**src/rtl/interrupt_sequencer.sv**
```systemverilog
// TCU step counter plus NMI/IRQ/reset entry sequencer for the CPU core.
// Optional: define INTERRUPT_SEQUENCER_NMI_HIJACK_EN to let an NMI hijack an IRQ/BRK entry.
module interrupt_sequencer #(
   parameter int unsigned TCU_WIDTH = 3,
   parameter int unsigned TCU_MAX   = 7
) (
   input  logic                 i_clk,
   input  logic                 i_reset,
   input  logic                 i_rdy,
   input  logic                 i_last_cycle,
   input  logic                 i_nmi_n,
   input  logic                 i_irq_n,
   input  logic                 i_flag_i,
   output logic [TCU_WIDTH-1:0] o_tcu,
   output logic                 o_sync,
   output logic                 o_interrupt,
   output logic [1:0]           o_vector_sel,
   output logic                 o_pc_hold,
   output logic                 o_b_flag,
   output logic                 o_write_inhibit
);

   typedef enum logic [0:0] {StRun, StEntry} seq_state_e;

   localparam logic [1:0] VecIrq   = 2'b00;
   localparam logic [1:0] VecNmi   = 2'b01;
   localparam logic [1:0] VecReset = 2'b10;

   seq_state_e           state_q, state_d;
   logic [TCU_WIDTH-1:0] tcu_q, tcu_d;
   logic [1:0]           vector_q, vector_d;
   logic                 reset_pending_q, reset_pending_d;
   logic                 nmi_pending_q, nmi_pending_d;
   logic                 nmi_prev_q;
   logic                 interrupt_q, interrupt_d;
   logic                 b_flag_q, b_flag_d;
   logic                 write_inhibit_q, write_inhibit_d;

   logic nmi_edge, irq_active, boundary, decision, take;
   logic reset_clr, nmi_clr, nmi_hijack, clr_step;

   always_comb begin
      nmi_edge   = nmi_prev_q & ~i_nmi_n;
      irq_active = ~i_irq_n & ~i_flag_i;
      boundary   = i_last_cycle || (tcu_q == TCU_WIDTH'(TCU_MAX));
      decision   = i_rdy && boundary;
      clr_step   = (state_q == StEntry) && i_rdy && (tcu_q == TCU_WIDTH'(1));
      reset_clr  = clr_step && (vector_q == VecReset);
      nmi_clr    = clr_step && (vector_q == VecNmi);
      nmi_hijack = 1'b0;
      // A source cleared in this same cycle must not re-trigger its own entry.
      take = (reset_pending_q & ~reset_clr) | (nmi_pending_q & ~nmi_clr) | irq_active;

      tcu_d           = tcu_q;
      state_d         = state_q;
      vector_d        = vector_q;
      reset_pending_d = reset_pending_q & ~reset_clr;

      if (i_rdy) begin
         tcu_d = boundary ? '0 : tcu_q + 1'b1;
      end

      if (decision) begin
         if (take) begin
            state_d = StEntry;
            if (reset_pending_q && !reset_clr) begin
               vector_d = VecReset;
            end else if (nmi_pending_q && !nmi_clr) begin
               vector_d = VecNmi;
            end else begin
               vector_d = VecIrq;
            end
         end else begin
            state_d  = StRun;
            vector_d = VecIrq;
         end
      end
`ifdef INTERRUPT_SEQUENCER_NMI_HIJACK_EN
      else if ((state_q == StEntry) && i_rdy && (vector_q == VecIrq) &&
               (tcu_q <= TCU_WIDTH'(4)) && (nmi_edge || nmi_pending_q)) begin
         vector_d   = VecNmi;
         nmi_hijack = 1'b1;
      end
`endif

      // A fresh edge outranks the service clear so it is not lost.
      if (nmi_hijack) begin
         nmi_pending_d = 1'b0;
      end else if (nmi_edge) begin
         nmi_pending_d = 1'b1;
      end else if (nmi_clr) begin
         nmi_pending_d = 1'b0;
      end else begin
         nmi_pending_d = nmi_pending_q;
      end

      interrupt_d     = (state_d == StEntry);
      b_flag_d        = (state_d == StRun);
      write_inhibit_d = (state_d == StEntry) && (vector_d == VecReset);
   end

   always_ff @(posedge i_clk) begin
      if (i_reset) begin
         state_q         <= StEntry;
         tcu_q           <= '0;
         vector_q        <= VecReset;
         reset_pending_q <= 1'b1;
         nmi_pending_q   <= 1'b0;
         nmi_prev_q      <= 1'b1;
         interrupt_q     <= 1'b1;
         b_flag_q        <= 1'b0;
         write_inhibit_q <= 1'b1;
      end else begin
         state_q         <= state_d;
         tcu_q           <= tcu_d;
         vector_q        <= vector_d;
         reset_pending_q <= reset_pending_d;
         nmi_pending_q   <= nmi_pending_d;
         nmi_prev_q      <= i_nmi_n;
         interrupt_q     <= interrupt_d;
         b_flag_q        <= b_flag_d;
         write_inhibit_q <= write_inhibit_d;
      end
   end

   assign o_tcu           = tcu_q;
   assign o_sync          = (tcu_q == '0);
   assign o_interrupt     = interrupt_q;
   assign o_vector_sel    = vector_q;
   assign o_pc_hold       = (state_q == StEntry) && (tcu_q <= TCU_WIDTH'(1));
   assign o_b_flag        = b_flag_q;
   assign o_write_inhibit = write_inhibit_q;

endmodule

```
**config.mk**
```make
export PLATFORM = asap7
export DESIGN_NAME = interrupt_sequencer
export DESIGN_NICKNAME = d
export VERILOG_FILES = /design/src/rtl/interrupt_sequencer.sv
export SDC_FILE = /design/constraint.sdc
export NUM_CORES = 1
export LEC_CHECK = 0
export BUFFER_PORTS_ARGS = -buffer_cell BUFx2_ASAP7_75t_R
export CAP_MARGIN = 20
export CORE_MARGIN = 0.75
export CORE_UTILIZATION = 35
export CORNER = TC
export CTS_CLUSTER_DIAMETER = 5
export DETAILED_ROUTE_END_ITERATION = 8
export PLACE_DENSITY = 0.65
export RECOVER_POWER = 25
export SYNTH_ARGS = -nofsm -noshare
export SYNTH_HDL_FRONTEND = slang
export SYNTH_SLANG_ARGS = --single-unit
export TNS_END_PERCENT = 5
```
**constraint.sdc**
```tcl
# times in ps, capacitances in fF
create_clock -name i_clk -period 570 [get_ports i_clk]
set_input_delay 28.5 -clock i_clk [delete_from_list [all_inputs] [get_ports i_clk]]
set_output_delay 28.5 -clock i_clk [all_outputs]
set_load 5 [all_outputs]
```
**asap7_excerpts/config.mk**
```make
# Some lines of asap7/config.mk
# A value set with ?= is a default, which the design's own settings replace.
export DONT_USE_CELLS          = *x1p*_ASAP7* *xp*_ASAP7*
export DONT_USE_CELLS          += SDF* ICG*
export MIN_ROUTING_LAYER       ?= M2
export MIN_CLK_ROUTING_LAYER   ?= M4
export MAX_ROUTING_LAYER       ?= M7
```
**asap7_excerpts/tech.lef**
```lef
# Some lines of asap7/lef/asap7_tech_1x_201209.lef
LAYER M1
  TYPE ROUTING ;
  DIRECTION VERTICAL ;
  PITCH 0.036 ;
  WIDTH 0.018 ;
END M1
LAYER M2
  TYPE ROUTING ;
  DIRECTION HORIZONTAL ;
  WIDTH 0.018 ;
  PITCH 0.045 0.036 ;
END M2
LAYER M3
  TYPE ROUTING ;
  DIRECTION VERTICAL ;
  PITCH 0.036 ;
  WIDTH 0.018 ;
END M3
LAYER M4
  TYPE ROUTING ;
  DIRECTION HORIZONTAL ;
  PITCH 0.048 ;
  WIDTH 0.024 ;
END M4
LAYER M5
  TYPE ROUTING ;
  DIRECTION VERTICAL ;
  PITCH 0.048 ;
  WIDTH 0.024 ;
END M5
LAYER M6
  TYPE ROUTING ;
  DIRECTION HORIZONTAL ;
  PITCH 0.064 ;
  WIDTH 0.032 ;
END M6
LAYER M7
  TYPE ROUTING ;
  DIRECTION VERTICAL ;
  PITCH 0.064 ;
  WIDTH 0.032 ;
  TYPE ROUTING ;
  DIRECTION VERTICAL ;
END M7
# Some lines of asap7/lef/asap7sc7p5t_28_R_1x_220121a.lef
SITE asap7sc7p5t
  CLASS CORE ;
  SIZE 0.054 BY 0.270 ;
END asap7sc7p5t
```
**asap7_excerpts/setRC.tcl**
```tcl
# Some lines of asap7/setRC.tcl
# Resistance in kohm and capacitance in fF, per um of wire. Final timing uses extracted values instead.
set_layer_rc -layer M2 -resistance 4.62311E-02 -capacitance 1.84542E-01
set_layer_rc -layer M3 -resistance 3.63251E-02 -capacitance 1.53955E-01
set_layer_rc -layer M4 -resistance 2.03083E-02 -capacitance 1.89434E-01
set_layer_rc -layer M5 -resistance 1.93005E-02 -capacitance 1.71593E-01
set_layer_rc -layer M6 -resistance 1.18619E-02 -capacitance 1.76146E-01
set_layer_rc -layer M7 -resistance 1.25311E-02 -capacitance 1.47030E-01
set_wire_rc -signal -resistance 3.23151E-02 -capacitance 1.73323E-01
set_wire_rc -clock -resistance 5.13971E-02 -capacitance 1.44549E-01
```
**asap7_excerpts/cells.lib**
```liberty
/* Parts of the Liberty data used for synthesis and timing (excerpt, values as in the source).
   Cells: for some kinds of gate, the type with the most instances after synthesis (run 1). It also
   covers part of the worst setup path after layout (run 1). Some of that path's arcs have their
   delay table, with only the index points near the path's slews and loads. Of an arc's conditions,
   only those that set its delay on the path are kept. Units and nominal conditions, the same in
   each file, are given once. Other cells, attributes and tables are omitted. */
/* asap7/lib/NLDM/asap7sc7p5t_AO_RVT_TT_nldm_211120.lib.gz */
library (asap7sc7p5t_AO_RVT_TT_nldm_211120) {
  delay_model : table_lookup;
  capacitive_load_unit (1,ff);
  leakage_power_unit : "1pW";
  time_unit : "1ps";
  voltage_unit : "1V";
  nom_temperature : 25;
  nom_voltage : 0.7;
  operating_conditions (PVT_0P7V_25C) {
    process : 1;
    temperature : 25;
    voltage : 0.7;
  }
  lu_table_template (delay_template_7x7_x1) {
    variable_1 : input_net_transition;
    variable_2 : total_output_net_capacitance;
  }
  cell (AO21x2_ASAP7_75t_R) {
    area : 0.10206;
    pin (Y) {
      direction : output;
      function : "(A1 * A2) + (B)";
      timing () {
        related_pin : "A2";
        timing_sense : positive_unate;
        timing_type : combinational;
        cell_rise (delay_template_7x7_x1) {
          index_1 ("5, 10, 20");
          index_2 ("1.44, 2.88");
          values ( \
            "20.2713, 23.9387", \
            "21.8529, 25.5125", \
            "24.8748, 28.5894" \
          );
        }
      }
    }
    pin (A1) {
      direction : input;
      capacitance : 0.556339;
      rise_capacitance : 0.556339;
      fall_capacitance : 0.548766;
    }
    pin (A2) {
      direction : input;
      capacitance : 0.5718;
      rise_capacitance : 0.5718;
      fall_capacitance : 0.571398;
    }
    pin (B) {
      direction : input;
      capacitance : 0.572446;
      rise_capacitance : 0.565206;
      fall_capacitance : 0.572446;
    }
  }
  cell (AO22x2_ASAP7_75t_R) {
    area : 0.1458;
    pin (Y) {
      direction : output;
      function : "(A1 * A2) + (B1 * B2)";
      timing () {
        related_pin : "B1";
        timing_sense : positive_unate;
        timing_type : combinational;
        when : "(!A1 * A2 * B2)";
        cell_rise (delay_template_7x7_x1) {
          index_1 ("20, 40, 80");
          index_2 ("1.44, 2.88, 5.76");
          values ( \
            "24.7333, 28.515, 35.0039", \
            "28.6439, 32.4983, 39.0616", \
            "34.4513, 38.4863, 45.1496" \
          );
        }
      }
    }
    pin (A1) {
      direction : input;
      capacitance : 0.510194;
      rise_capacitance : 0.510194;
      fall_capacitance : 0.509148;
    }
    pin (A2) {
      direction : input;
      capacitance : 0.558678;
      rise_capacitance : 0.552116;
      fall_capacitance : 0.558678;
    }
    pin (B1) {
      direction : input;
      capacitance : 0.546109;
      rise_capacitance : 0.546109;
      fall_capacitance : 0.537744;
    }
    pin (B2) {
      direction : input;
      capacitance : 0.584891;
      rise_capacitance : 0.584861;
      fall_capacitance : 0.584891;
    }
  }
  cell (AOI21x1_ASAP7_75t_R) {
    area : 0.11664;
    leakage_power () {
      value : 126.959;
    }
    pin (Y) {
      direction : output;
      function : "(!A1 * !B) + (!A2 * !B)";
    }
    pin (A1) {
      direction : input;
      capacitance : 1.11252;
      rise_capacitance : 1.09883;
      fall_capacitance : 1.11252;
    }
    pin (A2) {
      direction : input;
      capacitance : 0.963289;
      rise_capacitance : 0.963289;
      fall_capacitance : 0.962465;
    }
    pin (B) {
      direction : input;
      capacitance : 1.13437;
      rise_capacitance : 1.13437;
      fall_capacitance : 1.1324;
    }
  }
}
/* asap7/lib/NLDM/asap7sc7p5t_INVBUF_RVT_TT_nldm_220122.lib.gz */
library (asap7sc7p5t_INVBUF_RVT_TT_nldm_211120) {
  lu_table_template (delay_template_7x7_x1) {
    variable_1 : input_net_transition;
    variable_2 : total_output_net_capacitance;
  }
  cell (INVx1_ASAP7_75t_R) {
    area : 0.04374;
    leakage_power () {
      value : 51.1588;
    }
    pin (Y) {
      direction : output;
      function : "!A";
      timing () {
        related_pin : "A";
        timing_sense : negative_unate;
        timing_type : combinational;
        cell_rise (delay_template_7x7_x1) {
          index_1 ("20, 40");
          index_2 ("1.44, 2.88, 5.76, 11.52");
          values ( \
            "15.2686, 21.1646, 32.4575, 55.0418", \
            "20.6986, 28.2361, 39.9619, 62.513" \
          );
        }
      }
    }
    pin (A) {
      direction : input;
      capacitance : 0.619928;
      rise_capacitance : 0.619928;
      fall_capacitance : 0.619647;
    }
  }
}
/* asap7/lib/NLDM/asap7sc7p5t_SEQ_RVT_TT_nldm_220123.lib */
library (asap7sc7p5t_SEQ_RVT_TT_nldm_220123) {
  lu_table_template (delay_template_7x7) {
    variable_1 : input_net_transition;
    variable_2 : total_output_net_capacitance;
  }
  cell (DFFHQNx1_ASAP7_75t_R) {
    area : 0.2916;
    leakage_power () {
      value : 229.737;
    }
    pin (QN) {
      direction : output;
      function : "IQN";
      timing () {
        related_pin : "CLK";
        timing_sense : non_unate;
        timing_type : rising_edge;
        cell_fall (delay_template_7x7) {
          index_1 ("10, 20");
          index_2 ("1.44, 2.88");
          values ( \
            "52.3665, 60.6831", \
            "55.6394, 63.9543" \
          );
        }
      }
    }
    pin (CLK) {
      direction : input;
      capacitance : 0.474736;
      rise_capacitance : 0.474467;
      fall_capacitance : 0.474736;
    }
    pin (D) {
      direction : input;
      capacitance : 0.558822;
      rise_capacitance : 0.558822;
      fall_capacitance : 0.555706;
    }
    ff (IQN,IQNN) {
      clocked_on : "CLK";
      next_state : "!D";
    }
  }
}
/* asap7/lib/NLDM/asap7sc7p5t_SIMPLE_RVT_TT_nldm_211120.lib.gz */
library (asap7sc7p5t_SIMPLE_RVT_TT_nldm_211120) {
  lu_table_template (delay_template_7x7_x1) {
    variable_1 : input_net_transition;
    variable_2 : total_output_net_capacitance;
  }
  cell (AND4x1_ASAP7_75t_R) {
    area : 0.10206;
    pin (Y) {
      direction : output;
      function : "(A * B * C * D)";
      timing () {
        related_pin : "C";
        timing_sense : positive_unate;
        timing_type : combinational;
        cell_rise (delay_template_7x7_x1) {
          index_1 ("40, 80");
          index_2 ("0.72, 1.44, 2.88");
          values ( \
            "35.315, 39.5005, 46.5106", \
            "40.4174, 44.717, 51.9098" \
          );
        }
      }
    }
    pin (A) {
      direction : input;
      capacitance : 0.59462;
      rise_capacitance : 0.593463;
      fall_capacitance : 0.59462;
    }
    pin (B) {
      direction : input;
      capacitance : 0.552521;
      rise_capacitance : 0.552521;
      fall_capacitance : 0.541169;
    }
    pin (C) {
      direction : input;
      capacitance : 0.549304;
      rise_capacitance : 0.549304;
      fall_capacitance : 0.53609;
    }
    pin (D) {
      direction : input;
      capacitance : 0.567779;
      rise_capacitance : 0.567779;
      fall_capacitance : 0.554802;
    }
  }
  cell (AND4x2_ASAP7_75t_R) {
    area : 0.11664;
    pin (Y) {
      direction : output;
      function : "(A * B * C * D)";
      timing () {
        related_pin : "D";
        timing_sense : positive_unate;
        timing_type : combinational;
        cell_rise (delay_template_7x7_x1) {
          index_1 ("10, 20");
          index_2 ("2.88, 5.76");
          values ( \
            "41.5265, 49.1926", \
            "43.1163, 50.7862" \
          );
        }
      }
    }
    pin (A) {
      direction : input;
      capacitance : 0.594102;
      rise_capacitance : 0.593134;
      fall_capacitance : 0.594102;
    }
    pin (B) {
      direction : input;
      capacitance : 0.551155;
      rise_capacitance : 0.551155;
      fall_capacitance : 0.540222;
    }
    pin (C) {
      direction : input;
      capacitance : 0.548683;
      rise_capacitance : 0.548683;
      fall_capacitance : 0.536434;
    }
    pin (D) {
      direction : input;
      capacitance : 0.565816;
      rise_capacitance : 0.565816;
      fall_capacitance : 0.553128;
    }
  }
}
```
; Use of the excerpt's cells after synthesis (run 1)
[synth_cells_by_type]
columns = cell_type, n, area_um2
row1 = DFFHQNx1, 11, 3.208
row2 = INVx1, 8, 0.350
row3 = AOI21x1, 3, 0.350
row4 = AND4x1, 3, 0.306
row5 = AO22x2, 2, 0.292
row6 = AND4x2, 1, 0.117
row7 = AO21x2, 1, 0.102
row8 = types not in the excerpt (16), 22, 2.172
row9 = total, 51, 6.896

; Cell delays on the worst setup path of the routed design (run 1)
; With extracted wires. A load is pins plus wire; the timer also models wire resistance, so a delay can differ from the table's value at that load.
[layout_path_start]
path_kind = register to register
launch_clk_at_ps = 39.5
[layout_arcs]
columns = cell_type, pins, edges, wire_delay_in_ps, in_slew_ps, output_load_fF, cell_delay_ps, t_out_ps
row1 = DFFHQNx1, CLK -> QN, rise -> fall, 0.0, 19.3, 1.90, 58.0, 97.5
row2 = INVx1, A -> Y, fall -> rise, 0.1, 28.9, 5.05, 32.7, 130.4
row3 = AND4x1, C -> Y, rise -> rise, 0.5, 50.6, 0.64, 36.2, 167.1
row4 = AO21x2, A2 -> Y, rise -> rise, 0.0, 14.3, 1.70, 23.8, 190.9
row5 = AND4x2, D -> Y, rise -> rise, 0.0, 13.1, 4.82, 47.0, 237.9
row6 = AO22x2, B1 -> Y, rise -> rise, 0.5, 33.1, 0.59, 25.0, 263.4
[layout_capture]
arrival_ps = 263.4
t_required_ps = 600.3
setup_slack_ps = 336.9

==> results of run 1 <==
[per-layer routing]
| metal | part of all wire, % | vias up |
|---|---|---|
| M1 | - | 207 |
| M2 | 37 | 251 |
| M3 | 44 | 24 |
| M4 | 12 | 11 |
| M5 | 5.4 | 0 |
| M6 | 0 | 0 |
| M7 | 0 | - |
[cells in the mapped netlist]
master                 n  area share, %
AND3x1_ASAP7_75t_R     2            2.5
OAI21x1_ASAP7_75t_R    1            1.7
INVx1_ASAP7_75t_R      8            5.1
OA21x2_ASAP7_75t_R     2            3.0
DFFHQNx1_ASAP7_75t_R  11             47
BUFx3_ASAP7_75t_R      1            1.3
NAND2x1_ASAP7_75t_R    2            2.5
BUFx2_ASAP7_75t_R      1            1.1
OR3x1_ASAP7_75t_R      2            2.5
OAI22x1_ASAP7_75t_R    1            2.1
AO21x1_ASAP7_75t_R     2            2.5
OA211x2_ASAP7_75t_R    1            1.7
AND2x2_ASAP7_75t_R     1            1.3
AO21x2_ASAP7_75t_R     1            1.5
OR2x2_ASAP7_75t_R      1            1.3
AND3x4_ASAP7_75t_R     1            3.0
AOI21x1_ASAP7_75t_R    3            5.1
AOI22x1_ASAP7_75t_R    1            2.1
AO22x2_ASAP7_75t_R     2            4.2
INVx3_ASAP7_75t_R      2            2.1
AND4x1_ASAP7_75t_R     3            4.4
AND4x2_ASAP7_75t_R     1            1.7
INVx2_ASAP7_75t_R      1           0.85
[sequential cells by signal, indices dropped and copies added (netlist names)]
| register | flops |
|---|---|
| o_b_flag | 1 |
| o_interrupt | 1 |
| o_vector_sel | 2 |
| o_tcu | 3 |
| o_write_inhibit | 1 |
| nmi_pending_q | 1 |
| nmi_prev_q | 1 |
| reset_pending_q | 1 |
[worst max-delay path by stage]
stage,slack [ps],start,to
2_1_floorplan,334,o_interrupt,o_vector_sel[0]
3_3_place_gp,345,o_tcu[0],o_b_flag
3_5_place_dp,342,o_tcu[0],o_vector_sel[0]
4_1_cts,346,o_tcu[0],o_vector_sel[0]
5_1_grt,329,o_tcu[0],o_vector_sel[0]
6_report,337,o_tcu[0],o_vector_sel[0]
[stage by stage]
stage          cells  hold WS (ps)  setup WS, ps
2_1_floorplan     51          23.8           334
3_3_place_gp      97          48.0           345
3_5_place_dp      97          48.3           342
4_1_cts          101          1.00           346
5_1_grt          101         0.429           329
6_report         101          1.68           337
[cells by family (layout without fill, tap and decap cells)]
family          Yosys count  after routing  share of synthesized area [%]
flops                    11             11                           46.5
compound gates           14             14                           23.9
buf+inv                  13             31                           10.4
simple gates             13             13                           19.2
[cell type report]
cell class	count	area, sq um	area share [%]
inverter	11	0.525	5.77
tap	32	0.933	10.3
clock buffer	4	0.292	3.21
multi-input combinational	27	2.97	32.7
sequential	11	3.21	35.3
timing repair buffer	16	1.17	12.8
[report_power, final]
group	internal [W]	switching, W	total, W
logic	0.00000325	0.00000450	0.00000776
clock network	0.00000710	0.00000737	0.0000145
registers	0.0000240	0.000000571	0.0000245
total	0.0000343	0.0000124	0.0000468
==> impl_metrics.prom, run 1 <==
# TYPE chip_impl_metric gauge
chip_impl_metric{name="synth_cell_types",unit=""} 23
chip_impl_metric{name="h-tree-depth",unit=""} 1
chip_impl_metric{name="ctsLongestPathBuffers",unit=""} 2
chip_impl_metric{name="core",unit="sq um"} 19.1
chip_impl_metric{name="number_of_nets_with_antenna_violations_after_detailed_routing",unit=""} 0
chip_impl_metric{name="syn_to_final_growth",unit="%"} 31.9
chip_impl_metric{name="min_cycle_time_layout",unit="ps"} 233
chip_impl_info{name="min-delay-path-class",value="in -> reg"} 1
chip_impl_metric{name="dieHeight",unit="um"} 5.94
chip_impl_metric{name="total_leakage_power",unit="nW"} 8.05
chip_impl_metric{name="gp_congestion",unit=""} 0.467
chip_impl_metric{name="diodes",unit=""} 0
chip_impl_info{name="reg2reg_to",value="o_vector_sel[0]"} 1
chip_impl_metric{name="post_cts_setup_buffer_count",unit=""} 0
chip_impl_metric{name="wirelength",unit="um"} 112
chip_impl_metric{name="worst_ep_required_time",unit="ps"} 600
chip_impl_info{name="clock_tree.root_cell",value="BUFx2_ASAP7_75t_R"} 1
chip_impl_metric{name="drt_drc_violations_left",unit=""} 0
chip_impl_metric{name="initial_utilization",unit="%"} 36.0
chip_impl_metric{name="pin_count",unit=""} 17
chip_impl_info{name="final_common_cell",value="BUFx2_ASAP7_75t_R"} 1
chip_impl_metric{name="nNetsFinal",unit=""} 77
chip_impl_metric{name="route.layer.m2.wl",unit="um"} 41
chip_impl_metric{name="place.port_buffers",unit=""} 16
chip_impl_metric{name="timing.hold.worst_path_depth",unit=""} 2
chip_impl_metric{name="avgSynthCellArea",unit="sq um"} 0.135
chip_impl_metric{name="totalNegativeSetupSlack",unit="ps"} 0
chip_impl_metric{name="wl_m3",unit="um"} 49
chip_impl_metric{name="worstSetupPathDepth",unit=""} 5
chip_impl_metric{name="fin_area",unit="sq um"} 9.10
chip_impl_metric{name="m2_usage",unit="%"} 8.95
chip_impl_metric{name="finalSetupViolations",unit=""} 0
chip_impl_metric{name="post_cts_resized",unit=""} 0
chip_impl_info{name="global_route.peak_usage_layer",value="M2"} 1
chip_impl_metric{name="fillers",unit=""} 109
chip_impl_metric{name="final_max_slew_viol_count",unit=""} 0
chip_impl_metric{name="drtIter0Drc",unit=""} 6
chip_impl_metric{name="place_hpwl",unit="um"} 92.4
chip_impl_metric{name="fin_crit_share",unit="%"} 40.9
chip_impl_metric{name="worstPathMaxFanout",unit=""} 7
chip_impl_metric{name="worst_path_largest_cell_delay",unit="ps"} 58
chip_impl_metric{name="cell_area_after_technology_mapping",unit="sq um"} 6.90
chip_impl_metric{name="clk-insertion-delay-late",unit="ps"} 40
chip_impl_info{name="most-common-layout-cells",value="BUFx2_ASAP7_75t_R, DFFHQNx1_ASAP7_75t_R, INVx1_ASAP7_75t_R"} 1
chip_impl_metric{name="seq_cells_post_synth",unit=""} 11
chip_impl_info{name="run_status",value="completed"} 1
chip_impl_metric{name="ys_seq_area_share",unit="%"} 46.5
chip_impl_info{name="worst_hold_startpoint",value="i_reset"} 1
chip_impl_metric{name="global_route.usage.total",unit="%"} 4.79
chip_impl_info{name="timing.critical_path.max_delay_family",value="simple AND/OR/NAND/NOR gates"} 1
chip_impl_metric{name="cts_hold_buf",unit=""} 0
chip_impl_metric{name="irDropWorstVdd",unit="uV"} 1320
chip_impl_info{name="timing.setup.critical_path_class",value="reg -> reg"} 1
chip_impl_metric{name="grt-ovfl-total",unit=""} 0
chip_impl_metric{name="fmax",unit="MHz"} 4290
chip_impl_info{name="cts_tree",value="done"} 1
chip_impl_info{name="timing.hold.worst_endpoint",value="nmi_pending_q"} 1
chip_impl_metric{name="grt_pass1_vias",unit=""} 484
chip_impl_info{name="end_kind",value="flip-flop"} 1
chip_impl_metric{name="finish.utilization",unit="%"} 47.6
chip_impl_metric{name="synth.net_count",unit=""} 58
chip_impl_metric{name="worst_endpoint_data_arrival_time",unit="ps"} 263
chip_impl_metric{name="setup.reg_to_reg.worst_slack",unit="ps"} 337
chip_impl_metric{name="drv.max_cap_violation_count",unit=""} 0
chip_impl_metric{name="power-per-cell-area",unit="mW/mm^2"} 5140
chip_impl_metric{name="cts_made_buffers",unit=""} 3
chip_impl_metric{name="maxSlewHeadroom",unit="%"} 82.5
chip_impl_metric{name="die_w",unit="um"} 5.94
chip_impl_metric{name="clk_pin_slew_worst_paths",unit="ps"} 21
chip_impl_metric{name="gr-usage-m4",unit="%"} 3.94
chip_impl_info{name="startpoint_types",value="flip-flop"} 1
chip_impl_metric{name="vias",unit=""} 493
chip_impl_metric{name="clock_skew",unit="ps"} 2.75
chip_impl_metric{name="placed_area",unit="sq um"} 8.84
chip_impl_metric{name="r2r_cells",unit=""} 5
chip_impl_metric{name="clock-sinks",unit=""} 11
chip_impl_metric{name="syn_inst",unit=""} 51
chip_impl_metric{name="fp-row-count",unit=""} 16
chip_impl_metric{name="post_route_cells_drive_above_1_share",unit="%"} 46.4
chip_impl_metric{name="worst-slew-pin-transition",unit="ps"} 56.2
chip_impl_metric{name="pin_count_of_the_biggest_net_entering_global_routing",unit=""} 9
chip_impl_metric{name="grt_pass1_wl",unit="um"} 194
chip_impl_metric{name="drt-wirelength-per-cell",unit="um"} 1.11
chip_impl_info{name="critPathSlowestCell",value="DFFHQNx1_ASAP7_75t_R"} 1
chip_impl_metric{name="drt_pass1_iterations",unit=""} 2
chip_impl_metric{name="synth-warning-count",unit=""} 1
chip_impl_info{name="rsz0062_at_grt",value="no"} 1
chip_impl_metric{name="p_total",unit="W"} 0.0000468
chip_impl_metric{name="vias_per_cell",unit=""} 4.88
chip_impl_metric{name="die_area",unit="sq um"} 35.3
chip_impl_info{name="crit_path_cell_trace",value="INVx1 -> AND4x1 -> AO21x2 -> AND4x2 -> AO22x2"} 1
chip_impl_info{name="r2r-start",value="o_tcu[0]"} 1
chip_impl_metric{name="detailroute.wirelength.m4",unit="um"} 13
chip_impl_metric{name="hold_viol_final",unit=""} 0
chip_impl_metric{name="m3_usage",unit="%"} 7.74
chip_impl_metric{name="worst-path-buf-inv",unit=""} 1
No activity file was read; power rests on OpenSTA's default activity.
==> inputs of run 2 (changes only) <==
Settings changed: ABC_AREA set to 1, CORE_ASPECT_RATIO set to 1.25, PLACE_DENSITY 0.65 to 0.66.
Clock period 570 ps to 200 ps, I/O delays scaled along.
==> run 2 against run 1 <==
The run now ends with negative setup slack unresolved. Critical path depth up 2. Fmax up 12%. Synthesized cell count up 25%. Clock skew down 0.20 ps. Cell count up 32%. Sequential power rose to 2.9 times the previous value. Register-to-register slack worse by 340 ps. Highest routed layer unchanged.
==> impl_metrics.prom, run 2 <==
# TYPE chip_impl_metric gauge
chip_impl_info{name="run_status",value="complete, but fails checks"} 1
chip_impl_info{name="failing_checks",value="negative setup slack"} 1
chip_impl_info{name="critPathSlowestCell",value="DFFHQNx1_ASAP7_75t_R"} 1
chip_impl_info{name="synth_comb_area_leader",value="simple AND/OR/NAND/NOR gates"} 1
chip_impl_metric{name="clock_skew",unit="ps"} 2.54
chip_impl_info{name="most-common-layout-cells",value="BUFx2_ASAP7_75t_R, INVx1_ASAP7_75t_R, DFFHQNx1_ASAP7_75t_R, BUFx3_ASAP7_75t_R, NOR2x1_ASAP7_75t_R"} 1
chip_impl_info{name="rsz0062_at_grt",value="yes"} 1
chip_impl_info{name="final_common_cell",value="BUFx2_ASAP7_75t_R"} 1
chip_impl_info{name="commonest_cells_in_the_netlist",value="INVx1_ASAP7_75t_R, DFFHQNx1_ASAP7_75t_R, NOR2x1_ASAP7_75t_R"} 1
chip_impl_metric{name="synth_compound_area_share",unit="%"} 18.9
chip_impl_metric{name="grt_pass1_wl",unit="um"} 224
chip_impl_metric{name="global_route.usage.total",unit="%"} 4.56
chip_impl_metric{name="clock-sinks",unit=""} 11
chip_impl_metric{name="setup_ws",unit="ps"} -7.88
chip_impl_metric{name="dieHeight",unit="um"} 6.81
chip_impl_metric{name="grt_pass1_vias",unit=""} 608
chip_impl_metric{name="drt_pass1_iterations",unit=""} 2
chip_impl_metric{name="cell_area_after_technology_mapping",unit="sq um"} 7.89
chip_impl_info{name="cts_tree",value="done"} 1
chip_impl_metric{name="nNetsFinal",unit=""} 103
chip_impl_metric{name="ctsLongestPathBuffers",unit=""} 2
chip_impl_info{name="startpoint_types",value="flip-flop"} 1
chip_impl_metric{name="total_leakage_power",unit="nW"} 10.2
chip_impl_metric{name="detailedPlace.worstSlack",unit="ps"} -14.7
chip_impl_metric{name="diodes",unit=""} 0
chip_impl_metric{name="totalNegativeSetupSlack",unit="ps"} -14.1
chip_impl_metric{name="hold_slack",unit="ps"} 3.33
chip_impl_metric{name="post_synth_and_or_nand_nor_area_fraction",unit="%"} 27.4
chip_impl_metric{name="min_cycle_time_layout",unit="ps"} 208
chip_impl_metric{name="p_total",unit="W"} 0.000143
chip_impl_metric{name="clk_pin_slew_worst_paths",unit="ps"} 21
chip_impl_info{name="crit_path_cell_trace",value="NAND2x2 -> NOR2x2 -> NAND3x1 -> AOI21x1 -> NAND2x1 -> OAI21x1 -> NOR2x1"} 1
chip_impl_metric{name="post_route_cells_drive_above_1_share",unit="%"} 43.2
chip_impl_metric{name="worst_path_largest_cell_delay",unit="ps"} 69
chip_impl_metric{name="gp_congestion",unit=""} 0.475
chip_impl_metric{name="synth_fa_ha_area_share",unit="%"} 0
chip_impl_metric{name="wl_m3",unit="um"} 61
chip_impl_info{name="clock_tree.root_cell",value="BUFx2_ASAP7_75t_R"} 1
chip_impl_metric{name="drtIter0Drc",unit=""} 4
chip_impl_metric{name="finalSetupViolations",unit=""} 3
chip_impl_info{name="r2r-start",value="o_tcu[1]"} 1
chip_impl_metric{name="largest_reg_flops",unit=""} 3
chip_impl_info{name="yosys_most_used_dff",value="DFFHQNx1_ASAP7_75t_R"} 1
chip_impl_metric{name="setup.reg_to_reg.worst_slack",unit="ps"} -8
chip_impl_metric{name="seq_cells_post_synth",unit=""} 11
chip_impl_metric{name="worstPathMaxFanout",unit=""} 3
chip_impl_metric{name="syn_inst",unit=""} 64
chip_impl_metric{name="hold_viol_final",unit=""} 0
chip_impl_metric{name="syn_to_final_growth",unit="%"} 44.5
chip_impl_info{name="timing.setup.critical_path_class",value="reg -> reg"} 1
chip_impl_metric{name="h-tree-depth",unit=""} 1
chip_impl_metric{name="timing.hold.worst_path_depth",unit=""} 3
chip_impl_metric{name="die_area",unit="sq um"} 39.1
chip_impl_metric{name="drv.max_cap_violation_count",unit=""} 0
chip_impl_metric{name="initial_utilization",unit="%"} 36.5
chip_impl_metric{name="core",unit="sq um"} 21.6
chip_impl_metric{name="ys_seq_area_share",unit="%"} 40.7
chip_impl_info{name="post_synth_main_area_contributors",value="DFFHQNx1_ASAP7_75t_R, INVx1_ASAP7_75t_R, NOR2x1_ASAP7_75t_R, AOI21x1_ASAP7_75t_R, OAI21x1_ASAP7_75t_R"} 1
chip_impl_metric{name="number_of_nets_with_antenna_violations_after_detailed_routing",unit=""} 0
chip_impl_metric{name="pin_count",unit=""} 17
chip_impl_metric{name="synth-warning-count",unit=""} 1
chip_impl_metric{name="maxSlewHeadroom",unit="%"} 84.5
chip_impl_metric{name="fin_crit_share",unit="%"} 104
chip_impl_metric{name="route.layer.m2.wl",unit="um"} 46
chip_impl_metric{name="synth.net_count",unit=""} 71
chip_impl_info{name="worst_hold_startpoint",value="i_reset"} 1
chip_impl_info{name="yosys.cell_count.top_type",value="INVx1_ASAP7_75t_R"} 1
chip_impl_metric{name="drt_drc_violations_left",unit=""} 0
chip_impl_metric{name="grt-ovfl-total",unit=""} 0
chip_impl_info{name="timing.hold.worst_endpoint",value="nmi_pending_q"} 1
chip_impl_info{name="netlist.top_cell.by_area",value="DFFHQNx1_ASAP7_75t_R"} 1
chip_impl_metric{name="fraction_of_registers_with_async_set_reset",unit="%"} 0
chip_impl_metric{name="worst_ep_required_time",unit="ps"} 231
chip_impl_metric{name="die_w",unit="um"} 5.75
chip_impl_metric{name="place_hpwl",unit="um"} 109
chip_impl_metric{name="irDropWorstVdd",unit="uV"} 3200
chip_impl_metric{name="yosys.area_share.xor_xnor",unit="%"} 0
chip_impl_metric{name="detailroute.wirelength.m4",unit="um"} 10
chip_impl_metric{name="post_cts_setup_buffer_count",unit=""} 0
chip_impl_metric{name="worst_endpoint_data_arrival_time",unit="ps"} 239
chip_impl_metric{name="fp-row-count",unit=""} 19
chip_impl_metric{name="netlist.area_leader.share",unit="%"} 40.7
chip_impl_metric{name="vias_per_cell",unit=""} 4.27
chip_impl_metric{name="wirelength",unit="um"} 124
chip_impl_metric{name="power-per-cell-area",unit="mW/mm^2"} 12500
chip_impl_metric{name="final_max_slew_viol_count",unit=""} 0
chip_impl_metric{name="vias",unit=""} 568
chip_impl_metric{name="r2r_cells",unit=""} 7
chip_impl_metric{name="synth_cell_types",unit=""} 18
chip_impl_metric{name="drt-wirelength-per-cell",unit="um"} 0.932
chip_impl_metric{name="worst-slew-pin-transition",unit="ps"} 49.6
chip_impl_metric{name="pin_count_of_the_biggest_net_entering_global_routing",unit=""} 7
chip_impl_metric{name="fmax",unit="MHz"} 4810
chip_impl_info{name="min-delay-path-class",value="in -> reg"} 1
chip_impl_info{name="reg2reg_to",value="o_write_inhibit"} 1
chip_impl_info{name="end_kind",value="flip-flop"} 1
chip_impl_metric{name="clk-insertion-delay-late",unit="ps"} 40
chip_impl_metric{name="cts_made_buffers",unit=""} 3
chip_impl_metric{name="place.port_buffers",unit=""} 16
chip_impl_metric{name="avgSynthCellArea",unit="sq um"} 0.123
## run 2: area by class of cell
class | count | area, sq um
Inverter | 16 | 0.744
Multi-Input combinational cell | 34 | 3.70
Sequential cell | 11 | 3.21
Clock buffer | 4 | 0.292
Timing Repair Buffer | 30 | 2.35
Tap cell | 38 | 1.11
Fill cell | 136 | 10.2
## run 2: layer usage
layer / vias up / GRT usage (%) / part of all wire, %
M4: 9 / 1.60 / 8.1
M1: 252 / - / -
M6: 0 / 0 / 0
M3: 24 / 9.42 / 49
M2: 283 / 8.34 / 37
M7: - / 0 / 0
M5: 0 / 3.11 / 4.8
## run 2: cell families after synthesis
| logic type | count (synthesis) |
|---|---|
| flops | 11 |
| buf+inv | 19 |
| simple gates | 21 |
| compound gates | 13 |
## run 2: metrics by stage
| stage | area [sq um] | std cells | utilization (%) |
|---|---|---|---|
| 3_5_place_dp | 10.8 | 125 | 50.0 |
| 4_1_cts | 11.4 | 133 | 52.8 |
| 6_report | 11.4 | 133 | 52.8 |
| 3_3_place_gp | 10.8 | 125 | 50.0 |
| 5_1_grt | 11.4 | 133 | 52.8 |
| 2_1_floorplan | 7.95 | 64 | - |
## run 2: report_power, final
group	switching, W	total (W)	internal, W
logic	0.0000177	0.0000305	0.0000128
registers	0.00000179	0.0000704	0.0000686
clock network	0.0000218	0.0000420	0.0000203
## run 2: repair_timing
item	4_1_cts	5_1_grt
endpoints found under the hold margin	4	0
endpoints found under the setup margin	4	7
hold buffers	4	0
pin swaps	2	1
resized for setup	1	0
## run 2: critical path: cells and delay by family (launching register included)
kind             cells  cell delay (ps)
AO/OA/AOI/OAI        2               36
flip-flops           1               69
AND/OR/NAND/NOR      5               93
## run 2: worst max path at each step
stage                         from         endpoint  cells after the start
after global routing      o_tcu[1]  o_write_inhibit                      8
final                     o_tcu[1]  o_write_inhibit                      7
after detailed placement  o_tcu[1]  o_write_inhibit                      8
after floorplan           o_tcu[1]  o_write_inhibit                      8
after CTS                 o_tcu[1]  o_write_inhibit                      8
after global placement    o_tcu[1]  o_write_inhibit                      8
==> inputs of run 3 (changes only) <==
Settings changed: PLACE_DENSITY 0.66 to 0.62.
==> run 3 against run 2 <==
The flow still finishes with violations (negative setup slack). Cell count fell by 0.75%. Clock skew about the same. Global-route usage increased by 0.15 points. Critical path type unchanged. Largest power group unchanged. Highest routed layer unchanged.
==> impl_metrics.prom, run 3 (synthesis results as in run 2) <==
# TYPE chip_impl_metric gauge
chip_impl_info{name="run_status",value="complete, but fails checks"} 1
chip_impl_info{name="failing_checks",value="negative setup slack"} 1
chip_impl_metric{name="post_layout_nonfiller_instances",unit=""} 132
chip_impl_metric{name="internal_power",unit="W"} 0.000101
chip_impl_info{name="r2r-start",value="o_tcu[1]"} 1
chip_impl_metric{name="diodes",unit=""} 0
chip_impl_metric{name="initial_utilization",unit="%"} 36.5
chip_impl_metric{name="place.port_buffers",unit=""} 16
chip_impl_metric{name="vias_per_cell",unit=""} 4.20
chip_impl_metric{name="setup.reg_to_reg.worst_slack",unit="ps"} -6
chip_impl_metric{name="irDropWorstVdd",unit="uV"} 3580
chip_impl_metric{name="h-tree-depth",unit=""} 1
chip_impl_metric{name="clk-insertion-delay-late",unit="ps"} 40
chip_impl_metric{name="pin_count_of_the_biggest_net_entering_global_routing",unit=""} 7
chip_impl_metric{name="drv.max_cap_violation_count",unit=""} 0
chip_impl_metric{name="core",unit="sq um"} 21.6
chip_impl_metric{name="power-per-cell-area",unit="mW/mm^2"} 12600
chip_impl_metric{name="final_max_slew_viol_count",unit=""} 0
chip_impl_metric{name="seqPwrFrac",unit="%"} 49.6
chip_impl_metric{name="worst_endpoint_data_arrival_time",unit="ps"} 237
chip_impl_metric{name="drt_pass1_iterations",unit=""} 2
chip_impl_metric{name="maxSlewHeadroom",unit="%"} 84.3
chip_impl_metric{name="combPwrFrac",unit="%"} 21.4
chip_impl_metric{name="largest_reg_flops",unit=""} 3
chip_impl_metric{name="worstPathMaxFanout",unit=""} 3
chip_impl_metric{name="clock-sinks",unit=""} 11
chip_impl_metric{name="total_leakage_power",unit="nW"} 9.99
chip_impl_info{name="crit_path_cell_trace",value="NAND2x2 -> NOR2x2 -> NAND3x1 -> AOI21x1 -> NAND2x1 -> OAI21x1 -> NOR2x1"} 1
chip_impl_metric{name="vias",unit=""} 554
chip_impl_metric{name="p_clk_share",unit="%"} 29.1
chip_impl_metric{name="net_switching_power",unit="W"} 0.0000406
chip_impl_metric{name="ctsLongestPathBuffers",unit=""} 2
chip_impl_metric{name="cts_made_buffers",unit=""} 3
chip_impl_info{name="clock_tree.root_cell",value="BUFx2_ASAP7_75t_R"} 1
chip_impl_metric{name="dieHeight",unit="um"} 6.81
chip_impl_info{name="critPathSlowestCell",value="DFFHQNx1_ASAP7_75t_R"} 1
chip_impl_metric{name="grt_pass1_vias",unit=""} 617
chip_impl_metric{name="drt-wirelength-per-cell",unit="um"} 0.955
chip_impl_metric{name="grt_pass1_wl",unit="um"} 225
chip_impl_metric{name="finalSetupViolations",unit=""} 2
chip_impl_metric{name="fin_crit_share",unit="%"} 103
chip_impl_metric{name="setup_ws",unit="ps"} -6.43
chip_impl_info{name="end_kind",value="flip-flop"} 1
chip_impl_info{name="timing.hold.worst_endpoint",value="nmi_pending_q"} 1
chip_impl_info{name="rsz0062_at_grt",value="yes"} 1
chip_impl_info{name="cts_tree",value="done"} 1
chip_impl_metric{name="worst_path_largest_cell_delay",unit="ps"} 69
chip_impl_metric{name="power_switching_share",unit="%"} 28.6
chip_impl_metric{name="worst-path-buf-inv",unit=""} 0
chip_impl_metric{name="pin_count",unit=""} 17
chip_impl_metric{name="wirelength",unit="um"} 126
chip_impl_metric{name="clk_pin_slew_worst_paths",unit="ps"} 21
chip_impl_metric{name="hold_viol_final",unit=""} 0
chip_impl_info{name="min-delay-path-class",value="in -> reg"} 1
chip_impl_metric{name="min_cycle_time_layout",unit="ps"} 206
chip_impl_metric{name="r2r_cells",unit=""} 7
chip_impl_info{name="startpoint_types",value="flip-flop"} 1
chip_impl_metric{name="worst_ep_required_time",unit="ps"} 231
chip_impl_metric{name="place_inst",unit=""} 124
chip_impl_metric{name="fmax",unit="MHz"} 4840
chip_impl_info{name="final_common_cell",value="BUFx2_ASAP7_75t_R"} 1
chip_impl_info{name="timing.setup.critical_path_class",value="reg -> reg"} 1
chip_impl_metric{name="place_hpwl",unit="um"} 110
chip_impl_info{name="worst_hold_startpoint",value="i_reset"} 1
chip_impl_metric{name="die_area",unit="sq um"} 39.1
chip_impl_metric{name="nNetsFinal",unit=""} 102
chip_impl_metric{name="die_w",unit="um"} 5.75
chip_impl_metric{name="grt-ovfl-total",unit=""} 0
chip_impl_info{name="reg2reg_to",value="o_write_inhibit"} 1
chip_impl_metric{name="drt_drc_violations_left",unit=""} 0
chip_impl_metric{name="syn_to_final_growth",unit="%"} 43.4
chip_impl_metric{name="worst-slew-pin-transition",unit="ps"} 50.4
chip_impl_metric{name="totalNegativeSetupSlack",unit="ps"} -10.7
chip_impl_metric{name="clock_skew",unit="ps"} 2.53
chip_impl_metric{name="number_of_nets_with_antenna_violations_after_detailed_routing",unit=""} 0
chip_impl_metric{name="post_route_cells_drive_above_1_share",unit="%"} 43.6
chip_impl_metric{name="timing.hold.worst_path_depth",unit=""} 3
chip_impl_info{name="timing.critical_path.max_delay_family",value="simple AND/OR/NAND/NOR gates"} 1
chip_impl_info{name="most-common-layout-cells",value="BUFx2_ASAP7_75t_R, INVx1_ASAP7_75t_R, DFFHQNx1_ASAP7_75t_R"} 1
chip_impl_metric{name="fp-row-count",unit=""} 19
chip_impl_metric{name="gp_congestion",unit=""} 0.482
chip_impl_metric{name="global_route.usage.total",unit="%"} 4.72
chip_impl_metric{name="drtIter0Drc",unit=""} 2
[run 3: worst reg2reg max path, delay by kind of cell, from the launching register on]
kind,cells,stage delay (ps)
compound gates,2,38
simple gates,5,91
flops,1,69
[run 3: worst max path at each step]
stage          slack [ps]              end  cells after the start     start
3_3_place_gp          -10  o_write_inhibit                      7  o_tcu[1]
2_1_floorplan         -21  o_write_inhibit                      8  o_tcu[1]
3_5_place_dp          -12  o_write_inhibit                      7  o_tcu[1]
6_report               -6  o_write_inhibit                      7  o_tcu[1]
5_1_grt               -19  o_write_inhibit                      7  o_tcu[1]
4_1_cts                -8  o_write_inhibit                      7  o_tcu[1]
[run 3: area by class of cell]
cell class / instances / area (sq um)
repair buffers: 29 / 2.25
inverters: 16 / 0.758
fillers: 135 / 10.3
well taps: 38 / 1.11
flip-flops and latches: 11 / 3.21
clock buffers: 4 / 0.292
multi-input cells: 34 / 3.70
[run 3: power by group through the flow]
stage	registers, W	clock network [W]	logic [W]
after floorplan	0.0000732	0	0.0000192
after global placement	0.0000729	0	0.0000290
after detailed placement	0.0000729	0	0.0000291
after CTS	0.0000704	0.0000417	0.0000307
after global routing	0.0000705	0.0000441	0.0000320
final	0.0000704	0.0000413	0.0000303
[run 3: timing repair]
item	4_1_cts	5_1_grt
endpoints found under the setup margin	3	5
hold buffers	4	0
setup buffers	0	0
gates resized for setup	1	1
hold endpoints to repair	4	0
[run 3: per-layer routing]
| layer | global-route usage [%] | vias to the layer above | wire [um] |
|---|---|---|---|
| M6 | 0 | 0 | 0 |
| M4 | 2.03 | 10 | 10 |
| M1 | - | 250 | - |
| M5 | 2.75 | 0 | 6 |
| M3 | 10.1 | 23 | 61 |
| M7 | 0 | - | 0 |
| M2 | 8.23 | 271 | 48 |
[run 3: per-stage QoR]
stage / power [W] / setup slack (ps) / util [%] / hold WS, ps / area (sq um)
detailed placement: 0.000102 / -12.0 / 49.6 / 34.0 / 10.7
global route: 0.000147 / -18.5 / 52.4 / 2.77 / 11.3
global placement: 0.000102 / -10.4 / 49.6 / 33.4 / 10.7
CTS: 0.000143 / -7.90 / 52.4 / 4.07 / 11.3
floorplan: 0.0000924 / -21.5 / - / 22.6 / 7.95
finish: 0.000142 / -6.43 / 52.4 / 3.89 / 11.3
